--- config.mk ---
export PLATFORM = asap7
export DESIGN_NAME = dmem_arbiter
export DESIGN_NICKNAME = d
export VERILOG_FILES = /design/src/rtl/dmem_arbiter.sv
export SDC_FILE = /design/constraint.sdc
export NUM_CORES = 1
export LEC_CHECK = 0
export BUFFER_PORTS_ARGS = -buffer_cell BUFx3_ASAP7_75t_R
export CAP_MARGIN = 20
export CELL_PAD_IN_SITES_DETAIL_PLACEMENT = 2
export CELL_PAD_IN_SITES_GLOBAL_PLACEMENT = 2
export CORE_MARGIN = 1
export CORE_UTILIZATION = 31
export CORNER = TC
export DETAILED_ROUTE_END_ITERATION = 8
export PLACE_DENSITY = 0.9
export RECOVER_POWER = 50
export SYNTH_ARGS = -nofsm -noshare
export SYNTH_HDL_FRONTEND = slang
export SYNTH_SLANG_ARGS = --single-unit
--- constraint.sdc ---
# times in ps, capacitances in fF
create_clock -name clk -period 290 [get_ports clk]
set_clock_uncertainty 20 [all_clocks]
set_input_delay 14.5 -clock clk [delete_from_list [all_inputs] [get_ports clk]]
set_output_delay 14.5 -clock clk [all_outputs]
set_load 1 [all_outputs]
--- src/rtl/dmem_arbiter.sv ---
// Shares the single-port data memory between the core load/store port and the CRAS spill/fill port.
// Core has fixed priority; CRAS is forced through after STARVE_MAX consecutive losses.
module dmem_arbiter #(
  parameter int RD_LAT     = 1,
  parameter int STARVE_MAX = 4
) (
  input  logic        clk,
  input  logic        Rst_n,
  input  logic        core_req,
  input  logic        core_we,
  input  logic [3:0]  core_be,
  input  logic [31:0] core_addr,
  input  logic [31:0] core_wdata,
  output logic [31:0] core_rdata,
  output logic        core_valid,
  output logic        core_hold,
  input  logic        ras_rd,
  input  logic        ras_wr,
  input  logic [31:0] ras_addr,
  input  logic [31:0] ras_din,
  output logic [31:0] ras_dout,
  output logic        ras_rdy,
  output logic        mem_en,
  output logic [3:0]  mem_we,
  output logic [31:0] mem_addr,
  output logic [31:0] mem_wdata,
  input  logic [31:0] mem_rdata
);

  typedef enum logic [1:0] {
    IDLE,
    ACC,
    WAIT,
    DONE
  } state_t;

  localparam logic [3:0] SMAX = 4'(STARVE_MAX);
  localparam logic [1:0] LAST = 2'(RD_LAT - 1);

  state_t     state;
  logic [3:0] starve;
  logic       owner;
  logic       is_wr;
  logic [1:0] wcnt;

  logic cras_req;
  logic grant_cras;
  logic grant_core;

  assign cras_req   = ras_rd | ras_wr;
  assign grant_cras = cras_req & (~core_req | (starve == SMAX));
  assign grant_core = core_req & ~grant_cras;

  // owner 0 = core, 1 = CRAS
  assign core_hold = core_req & ~((state == DONE) & ~owner);

  always_ff @(posedge clk) begin
    if (!Rst_n) begin
      state      <= IDLE;
      starve     <= '0;
      owner      <= 1'b0;
      is_wr      <= 1'b0;
      wcnt       <= '0;
      core_rdata <= '0;
      core_valid <= 1'b0;
      ras_dout   <= '0;
      ras_rdy    <= 1'b0;
      mem_en     <= 1'b0;
      mem_we     <= '0;
      mem_addr   <= '0;
      mem_wdata  <= '0;
    end else begin
      core_valid <= 1'b0;
      ras_rdy    <= 1'b0;
      unique case (state)
        IDLE: begin
          if (grant_cras) begin
            owner     <= 1'b1;
            is_wr     <= ras_wr;
            mem_addr  <= ras_addr;
            mem_wdata <= ras_din;
            mem_we    <= ras_wr ? 4'hF : 4'h0;
            mem_en    <= 1'b1;
            starve    <= '0;
            state     <= ACC;
          end else if (grant_core) begin
            owner     <= 1'b0;
            is_wr     <= core_we;
            mem_addr  <= core_addr;
            mem_wdata <= core_wdata;
            mem_we    <= core_we ? core_be : 4'h0;
            mem_en    <= 1'b1;
            state     <= ACC;
            if (cras_req && starve != SMAX)
              starve <= starve + 4'd1;
          end
        end
        ACC: begin
          mem_en <= 1'b0;
          mem_we <= '0;
          wcnt   <= '0;
          if (is_wr) begin
            core_valid <= ~owner;
            ras_rdy    <= owner;
            state      <= DONE;
          end else begin
            state <= WAIT;
          end
        end
        WAIT: begin
          if (wcnt == LAST) begin
            if (owner) ras_dout <= mem_rdata;
            else core_rdata <= mem_rdata;
            core_valid <= ~owner;
            ras_rdy    <= owner;
            state      <= DONE;
          end else begin
            wcnt <= wcnt + 2'd1;
          end
        end
        DONE: state <= IDLE;
      endcase
    end
  end

endmodule

Word level (Yosys, flattened, before mapping)
Index checks and enable logic that the tools add are counted.
Cells by class
  $add $sub $neg: 2
  multipliers: 0
  div/mod/pow operators: 0
  order comparisons: 0
  eq/ne operators: 8
  shift operators: 0
  mux-type cells: 32
  bitwise gates (word level): 10
  reductions and logical operators: 14
Operators with widths (number)
  32-bit 2-to-1 mux: 4
  4-bit 2-to-1 mux: 7
  1-bit 2-to-1 mux: 11
  3-bit AND reduction: 3
  2-bit 2-to-1 mux: 4
  2-bit case mux with 4 select lines: 1
  4-bit case mux with 2 select lines: 1
  2-bit AND reduction: 4
  2-bit nonzero test: 4
  1-bit case mux with 2 select lines: 3
  4-bit by 1-bit adder with 4-bit output, second input constant: 1
  1-bit AND: 4
  2-bit equality test, second input constant: 2
  4-bit by 3-bit equality test with 1-bit output, second input constant: 1
  2-bit zero test: 2
  2-bit != test, second input constant: 2
  4-bit by 3-bit != test with 1-bit output, second input constant: 1
  1-bit inverter: 4
  2-bit case mux with 2 select lines: 1
  3-bit != test, second input constant: 1
  2-bit by 1-bit adder with 2-bit output, second input constant: 1
  2-bit by 1-bit equality test with 1-bit output, second input constant: 1
  1-bit bitwise OR: 2
  1-bit logical AND: 1
Word-level totals
  bits in registers: 145
  latch bits: 0
  RAM bits: 0
  bits in read-only memories: 0
  input bits: 170
  output and inout port bits: 136
  word-level logic and storage cells: 79
  memories: 0

Longest topological paths before layout
Gate-level depths: netlist of the first run.
  depth in word-level cells: 8
  mapped depth: 7
  gate-level depth less buffers: 4

Least setup slack after synthesis of the first run
OpenSTA, ideal clock, no wires.
  path type: reg-to-reg
  start: reg starve[0]
  end: reg mem_addr[10]
  library setup time: 20.3 ps
  data arrival time: 229.3 ps
  data required time: 249.7 ps
  slack: 20.5 ps
  cell stages (with the launch flop): 8
  buffers on the path: 3
  period minus slack after synthesis: 269.5 ps
  path through: DFFHQNx1 BUFx6f AND2x2 AO31x2 BUFx6f BUFx3 AND5x1 AO221x2
Between the ends
  cells in the longest elaborated chain, start to end: 7
  elaborated cells on any way between the ends: 8
  classes of those cells: eq/ne: 1; mux: 1; bitwise: 4; reduce/logical: 2
RTL lines
  start, declared: line 41  | logic [3:0] starve;
  start signal, assigned: line 95  | starve <= starve + 4'd1;
  4-bit by 3-bit equality test with 1-bit output *: line 51  | assign grant_cras = cras_req & (~core_req | (starve == SMAX));
  1-bit bitwise OR *: line 51
  1-bit AND *: line 51
  1-bit inverter: line 52  | assign grant_core = core_req & ~grant_cras;
  1-bit AND: line 52
  2-bit nonzero test (no line)
  2-bit AND reduction (no line)
  end signal, assigned: line 80  | mem_addr <= ras_addr;
  end signal, assigned: line 89  | mem_addr <= core_addr;
  end, declared: line 25  | output logic [31:0] mem_addr,
Every way passes the cells marked *; elsewhere a longest branch is shown, timed or not.
A chain may end at the register's enable or synchronous reset.

Final worst setup path of the first run
  start: reg starve[2]
  end: reg mem_wdata[0]
Between the ends
  cells in the longest elaborated chain, start to end: 7
  elaborated cells on any way between the ends: 8
  classes of those cells: eq/ne: 1; mux: 1; bitwise: 4; reduce/logical: 2
RTL lines
  4-bit by 3-bit equality test with 1-bit output *: line 51
  1-bit bitwise OR *: line 51
  1-bit AND *: line 51
  1-bit inverter: line 52
  1-bit AND: line 52
  2-bit nonzero test (no line)
  2-bit AND reduction (no line)
  end signal, assigned: line 81  | mem_wdata <= ras_din;
  end signal, assigned: line 90  | mem_wdata <= core_wdata;
  end, declared: line 26  | output logic [31:0] mem_wdata,
Marked as above.

==> results.md, run 1 <==
- FF+latch count, synth: 145
- Area after DPL: 128.3 sq um
- Largest family of logic cells by synthesized area: simple AND/OR/NAND/NOR gates
- Cell count after placement: 1166
- Final Hold Viols: 33
- Reg-to-reg setup timing slack: -7 ps
- Area growth, synth to finish: 74.39%
- Vias per inst: 7.039
- FMAX: 3364 MHz
- CTS tree: built
- Post-synthesis adder-cell area fraction: 0%
- Reg2reg end: mem_wdata[0]
- Count leader, synth: INVx1
- R2R Path Start: starve[2]
- Crit path kind: flip-flop to flip-flop
- Root Buffer: BUFx4
- # setup viols final: 9
- Hold_sp: ras_addr[1]
- Simple-Gate Fraction of Synth Area: 23.18%
- FF+latch area: 42.28 sq um
- GRT Overall Usage: 12.53%
- Worst skew pair latency: 85 ps
- Worst Max-Slew Pin Slew: 97.74 ps
- Peak supply drop: 5.368 mV
- Global-route wire length before repair: 6198 um
- Worst rel slew slack: 69.46%
- LEAKAGE: 178.8 nW
- Synthesized cell area: 100.0 sq um
- # H-tree levels: 4
- DR vias: 12177
- WP data required: 338 ps
- Die area: 398.5 sq um
- Critical path arrival: 345 ps
- Clk sink count: 145
- Max cap viols: 0
- Yosys top cell by area: DFFHQNx1
- Total Power: 2.263 mW
- Final antenna-violating net count: 0
- Final core occ: 54.60%
- R2r worst-path depth: 6
- Fillers: 2371
- Num CTS Buffers: 17
- Largest net degree at the start of global routing: 52
- Compound-cell area share of the yosys netlist: 21.22%
- Post-synthesis sequential area ratio: 42.27%
- Synth Flop Type: DFFHQNx1
- Yosys cell types: 29
- Hold_ws: -14.67 ps
- Placer Congestion: 0.5773
- Routed length per placed instance: 3.429 um
- Routed wire length: 5933 um
- Worst Hold Class: input pin to flip-flop
- Die Y: 19.96 um
- Final Non-Filler Cells: 1730
- Synth area leaders: DFFHQNx1 (42%), OA211x2 (7.8%), AND5x1 (7.5%), INVx1 (6.4%), AND3x1 (6.2%)
- Clk slew on worst S/H paths: 20 ps
- Crit Path Max Fanout: 42
- Outcome: finished with violations
- Drt drc: 0
- Number of global-route vias before repair: 10374
- Crit share post-route: 102.5%
- Post-synth top area share: 42.27%
- Layout Nets: 1756
- CP Launch Type: flip-flop
- PortBufs: 305
- Core area: 319.5 sq um
- Iter 0 DRT Violations: 304
- Slew Viols, Final: 0
- Initial cell density of the core: 31.31%
- Worst Setup EP: mem_wdata[0]
- Clk buf depth: 2
- Synth Instances: 771
- N_diodes: 0
- Async SR Flop Fraction: 0%
- Critical path capture point type: flip-flop
- First-pass DRT Iterations: 4
- Io pins: 306
- Syn avg cell area: 0.1297 sq um
- Final worst slack: -7.248 ps
- Pwr per Cell Area: 12970 nW/um^2
- Syn_nets: 941
- Share of cells above drive strength 1: 66.71%
- Post-layout minimum cycle time: 297.2 ps
- Post-synthesis xor/xnor area fraction: 0.1603%
- Commonest cells post-synth: INVx1 (146), DFFHQNx1 (145), AND3x1 (71), OA211x2 (67), AND5x1 (64)
- Number of cell rows: 66
- RSZ-0062 raised after global routing: true
- Final instance area: 174.4 sq um
- Failing checks: negative hold slack, negative setup slack
- Post-DP HPWL: 2391 um
- GR Overflow Total: 0
- Multi-input gate area: 44.67 sq um
- CP startpoint: starve[2]
- Die W: 19.96 um
- Yosys warns: 1
-- critical path, cell delays in order (launching register included) --
cell	delay (ps)
DFFHQNx1	61
INVx1	24
AO31x2	34
BUFx6f	32
AND5x1	51
BUFx2	21
AO221x1	21
-- how the worst min path moves through the flow --
stage,to,slack [ps],cells after the start
global placement,ras_dout[23],30,2
CTS,mem_wdata[5],-56,3
detailed placement,ras_dout[1],30,2
global route,mem_addr[1],-19,5
floorplan,ras_dout[0],14,1
finish,mem_addr[1],-15,5
-- final cells by class --
cell class	count	area share, %
clock buffers	26	3.528
clock inverters	5	0.3929
inverters	146	3.661
multi-input cells	399	25.61
flip-flops and latches	145	24.24
well taps	132	2.207
repair buffers	877	40.36
-- registers in the layout, indices dropped and copies added (netlist names) --
signal      cells
core_rdata     32
mem_addr       32
mem_wdata      32
ras_dout       32
mem_we          4
starve          4
state           2
wcnt            2
core_valid      1
is_wr           1
mem_en          1
owner           1
ras_rdy         1
-- report_power, final --
part	switching, mW	total (mW)	internal (mW)	leakage, nW
clock network	0.272	0.732	0.460	10.0
logic	0.358	0.764	0.406	136
registers	0.0403	0.767	0.727	32.3
-- logic make-up after synthesis --
family	after synthesis
AOI/OAI and AO/OA	158
xor gates and xnor gates	1
buffers and inverters	227
DFF	145
and+or+nand+nor	240
-- repair_timing --
| item | 4_1_cts | 5_1_grt |
|---|---|---|
| hold endpoints to repair | 143 | 143 |
| gates resized for setup | 0 | 8 |
| setup endpoints to repair | 0 | 14 |
| setup buffers | 0 | 2 |
| hold buffers | 241 | 289 |
-- layout by cell type (no fill, tap or decap), drive strengths merged --
cell and instances:
CKINVDC 1, XOR2 1, AOI21 2, AO221 64, DFFHQN 145, OR2 33, AO33 1, OA21 8
NAND3 1, OAI21 2, OR3 5, INV 150, OA211 67, AO31 1, OA31 6, NAND2 38
OR5 1, AND3 71, AND2 9, BUF 903, AND4 6, AND5 64, NOR2 12, AO32 2
AO21 5
-- stage by stage --
stage          worst slack (ps)  TNS, ps
3_5_place_dp              17.29        0
3_3_place_gp              20.56        0
2_1_floorplan             20.49        0
6_report                 -7.248   -26.86
4_1_cts                   4.224        0
5_1_grt                  -9.785   -128.1
-- per-layer routing --
layer,up-vias,GRT usage (%),wire length [um]
M7,-,0,0
M6,0,0,0
M5,2,5.658,566
M4,359,4.034,388
M3,918,29.13,3306
M2,6521,21.61,1671
M1,4377,-,-
No activity file was read; power rests on OpenSTA's default activity.
==> run 2: changes to the inputs <==
--- a/config.mk
+++ b/config.mk
@@ -15,6 +15,8 @@
 export DETAILED_ROUTE_END_ITERATION = 8
 export PLACE_DENSITY = 0.9
 export RECOVER_POWER = 50
+export REMOVE_ABC_BUFFERS = 1
+export SKIP_CTS_REPAIR_TIMING = 1
 export SYNTH_ARGS = -nofsm -noshare
 export SYNTH_HDL_FRONTEND = slang
 export SYNTH_SLANG_ARGS = --single-unit
==> results.md, run 2 (synthesis results as in run 1) <==
- WP data required: 340 ps
- Iter 0 DRT Violations: 291
- Commonest non-fill, non-tap cell in the layout: BUFx2
- Crit path buffers/inverters: 2
- Die Y: 19.96 um
- CTS tree: built
- Clk buf depth: 2
- FF+latch area: 42.28 sq um
- Io pins: 306
- Initial cell density of the core: 31.31%
- Worst rel slew slack: 68.17%
- Clk sink count: 145
- GR Overflow Total: 0
- Share of cells above drive strength 1: 59.26%
- # H-tree levels: 4
- Pwr per Cell Area: 13690 nW/um^2
- First-pass DRT Iterations: 4
- CP max stage delay: 59 ps
- M3 WL: 2461 um
- CP Launch Type: flip-flop
- M4 WL post-DR: 437 um
- Clk slew on worst S/H paths: 19 ps
- Critical path capture point type: flip-flop
- LEAKAGE: 148.3 nW
- GRT Overall Usage: 9.732%
- Cell Chain, Critical Path: AND2x2, AND2x4, BUFx6f, AND3x1, BUFx2, AO221x2
- Crit path kind: flip-flop to flip-flop
- CP max stage cell: DFFHQNx1
- Max cap viols: 0
- Vias per inst: 7.285
- Critical path arrival: 344 ps
- Post-layout minimum cycle time: 294.7 ps
- Die W: 19.96 um
- Number of cell rows: 66
- Final antenna-violating net count: 0
- Worst skew pair latency: 85 ps
- Worst Max-Slew Pin Slew: 101.9 ps
- Final core occ: 47.20%
- Drt drc: 0
- Failing checks: negative hold slack, negative setup slack
- Fillers: 2165
- Post-DP HPWL: 2409 um
- PortBufs: 305
- Hold_ws: -51.92 ps
- Setup TNS after final layout: -17.03 ps
- Final Hold Viols: 131
- Worst Hold Class: input pin to flip-flop
- Routed length per placed instance: 3.212 um
- Largest net degree at the start of global routing: 58
- Routed wire length: 4619 um
- Slew Viols, Final: 0
- Placer Congestion: 0.5738
- Core area: 319.5 sq um
- Outcome: finished with violations
- Area growth, synth to finish: 50.76%
- # setup viols final: 8
- N_diodes: 0
- Most frequent cells in the layout: BUFx2 (347), BUFx3 (221), INVx1 (145), DFFHQNx1 (145), AND3x1 (71)
- Global-route wire length before repair: 4901 um
- Number of global-route vias before repair: 8633
- Wl on M2: 1435 um
- Crit share post-route: 101.6%
- Root Buffer: BUFx4
- Largest delay share family, worst path: simple AND/OR/NAND/NOR gates
- Num CTS Buffers: 17
- Layout Nets: 1463
- Peak supply drop: 4.463 mV
- Final worst slack: -4.670 ps
- FMAX: 3394 MHz
- Multi-input gate area: 44.57 sq um
- DR vias: 10476
- Crit Path Max Fanout: 37
- Highest metal used: M5
- Die area: 398.5 sq um
run 2: path summary, 6_finish.rpt:
kind                                     end  slack, ps        from  depth (start not counted)
worst min register to register    core_valid         49       owner                          1
worst max register to register   mem_addr[5]         -5    state[0]                          6
worst min-delay path            mem_wdata[3]        -52  ras_din[3]                          3
worst max-delay path             mem_addr[5]         -5    state[0]                          6
run 2: layout make-up:
class                   count  share of cell area (%)
multi-input cells         399                   29.56
inverters                 146                   4.245
repair buffers            584                   31.24
clock buffers              22                   3.442
flip-flops and latches    145                   28.04
clock inverters            10                  0.9186
well taps                 132                   2.553
run 2: power breakdown:
part,internal [mW],switching (mW),leakage (nW)
clock network,0.401,0.280,9.13
registers,0.727,0.0339,32.3
logic,0.317,0.306,107
run 2: through the flow:
step | worst slack [ps] | hold WS [ps] | power (mW) | std cells | area (sq um)
CTS | 4.260 | -64.48 | 1.988 | 1190 | 134.1
floorplan | -187.2 | -3.450 | 1.065 | 690 | 93.24
global route | -11.18 | -56.20 | 2.110 | 1438 | 150.8
detailed placement | 13.59 | 30.14 | 1.328 | 1158 | 127.5
global placement | 18.22 | 29.80 | 1.318 | 1158 | 127.5
finish | -4.670 | -51.92 | 2.064 | 1438 | 150.8
run 2: tightest hold or removal path: stages:
cell	delay, ps
BUFx3	13
AND5x1	19
AO221x1	21
run 2: per-layer routing:
metal	track usage, %	up-vias
M4	5.289	225
M7	0	-
M2	20.03	5689
M5	4.712	0
M3	18.01	770
M6	0	0
M1	-	3792
==> run 3: changes to the inputs <==
--- a/config.mk
+++ b/config.mk
@@ -9,6 +9,7 @@
 export CAP_MARGIN = 20
 export CELL_PAD_IN_SITES_DETAIL_PLACEMENT = 2
 export CELL_PAD_IN_SITES_GLOBAL_PLACEMENT = 2
+export CORE_ASPECT_RATIO = 1.75
 export CORE_MARGIN = 1
 export CORE_UTILIZATION = 31
 export CORNER = TC
==> results.md, run 3 (synthesis results as in run 1) <==
- Outcome: finished with violations
- Failing checks: negative hold slack, negative setup slack
- Critical path arrival: 342 ps
- Global-route wire length before repair: 4838 um
- CP max stage cell: DFFHQNx1
- Sequential Power Share: 34.1%
- Crit Path Max Fanout: 58
- Number of global-route vias before repair: 8968
- Crit share post-route: 103.7%
- Final instance area: 154.2 sq um
- Post-layout minimum cycle time: 300.7 ps
- Peak supply drop: 4.617 mV
- Hold_ws: -49.67 ps
- Clk buf depth: 2
- Routed length per placed instance: 2.769 um
- Most frequent cells in the layout: BUFx2 (351), BUFx3 (219), INVx1 (146)
- Die Y: 25.76 um
- Num CTS Buffers: 17
- Die W: 15.58 um
- Area after DPL: 129.2 sq um
- Worst skew pair latency: 86 ps
- Largest net degree at the start of global routing: 63
- Top Usage Layer GRT: M3
- DR vias: 10131
- Iter 0 DRT Violations: 246
- First-pass DRT Iterations: 4
- Crit path kind: flip-flop to flip-flop
- Max cap viols: 0
- Number of cell rows: 87
- PortBufs: 305
- Root Buffer: BUFx8
- Final Hold Viols: 112
- FMAX: 3325 MHz
- Initial cell density of the core: 31.54%
- M2 Resource Use GR: 17.58%
- Place WS: 8.187 ps
- # setup viols final: 16
- Post-DP HPWL: 2416 um
- GR Overflow Total: 0
- Switching Share: 27.44%
- Worst hold path depth: 3
- Pwr per Cell Area: 14530 nW/um^2
- CP Launch Type: flip-flop
- Layout Nets: 1468
- N_diodes: 0
- Cell Chain, Critical Path: AND2x2, AND2x4, BUFx10, AND5x1, AO221x2
- Cell-internal power: 1.625 mW
- Worst Hold Class: input pin to flip-flop
- Worst rel slew slack: 64.22%
- Io pins: 306
- Commonest non-fill, non-tap cell in the layout: BUFx2
- # H-tree levels: 4
- Psw: 0.6146 mW
- Vias per inst: 6.822
- Die area: 401.3 sq um
- Clk sink count: 145
- Critical path capture point type: flip-flop
- CTS tree: built
- Drt drc: 0
- Gate power share: 27.2%
- Clk slew on worst S/H paths: 15 ps
- Total Power: 2.240 mW
- CP max stage delay: 62 ps
- Placer Congestion: 0.5755
- WP data required: 331 ps
- Final antenna-violating net count: 0
- M4 Resource Use GR: 6.309%
- Clock power frac: 38.7%
- Final core occ: 48.61%
- Worst Max-Slew Pin Slew: 114.5 ps
- Share of cells above drive strength 1: 59.34%
- Final worst slack: -10.73 ps
- GRT Overall Usage: 9.571%
- M3 usage: 18.85%
- Area growth, synth to finish: 54.12%
- Slew Viols, Final: 0
- Routed wire length: 4112 um
- R2r worst-path depth: 5
- RSZ-0062 raised after global routing: true
- LEAKAGE: 152.6 nW
- Core area: 317.1 sq um
[run 3: changes by cell type in the layout (fill, tap and decap cells not counted), sizes merged]
cell     change
BUF          +9
CKINVDC      -2
INV          -2
[run 3: worst paths after layout]
check | start | endpoint | slack, ps
worst max-delay path | state[0] | mem_wdata[30] | -11
worst max register to register | state[0] | mem_wdata[30] | -11
worst min register to register | owner | core_valid | 43
worst min-delay path | ras_din[18] | mem_wdata[18] | -50
[run 3: power by group through the flow]
stage	sequential, mW	combinational, mW	clock (mW)
4_1_cts	0.760	0.558	0.872
3_3_place_gp	0.775	0.546	0
2_1_floorplan	0.778	0.287	0
5_1_grt	0.767	0.637	0.891
6_report	0.764	0.610	0.866
3_5_place_dp	0.777	0.555	0
[run 3: metrics by stage]
step / TNS (ps) / cells / hold slack [ps]
after floorplan: -17418 / 690 / -3.450
after global placement: 0 / 1204 / 29.80
after detailed placement: 0 / 1204 / 30.14
after CTS: 0 / 1236 / -58.01
after global routing: -207.8 / 1485 / -52.56
final: -95.00 / 1485 / -49.67
[run 3: worst max-delay path: cells and delay by family, from the launching register on]
kind / cells / cell delay [ps]
simple gates: 3 / 112
flops: 1 / 62
buf+inv: 1 / 28
compound gates: 1 / 25
[run 3: area by class of cell]
class                      count  area (sq um)
fill                        2188         163.0
timing repair buffer         589         47.56
multi-input combinational    399         44.57
sequential                   145         42.28
clock buffer                  26         7.727
inverter                     146         6.386
tap                          174         5.074
clock inverter                 6        0.5540
[run 3: per-layer routing]
layer  part of all wire, %  routed length, um
M5                     4.4                179
M4                      12                495
M2                      33               1337
M3                      51               2100
M7                       0                  0
M6                       0                  0
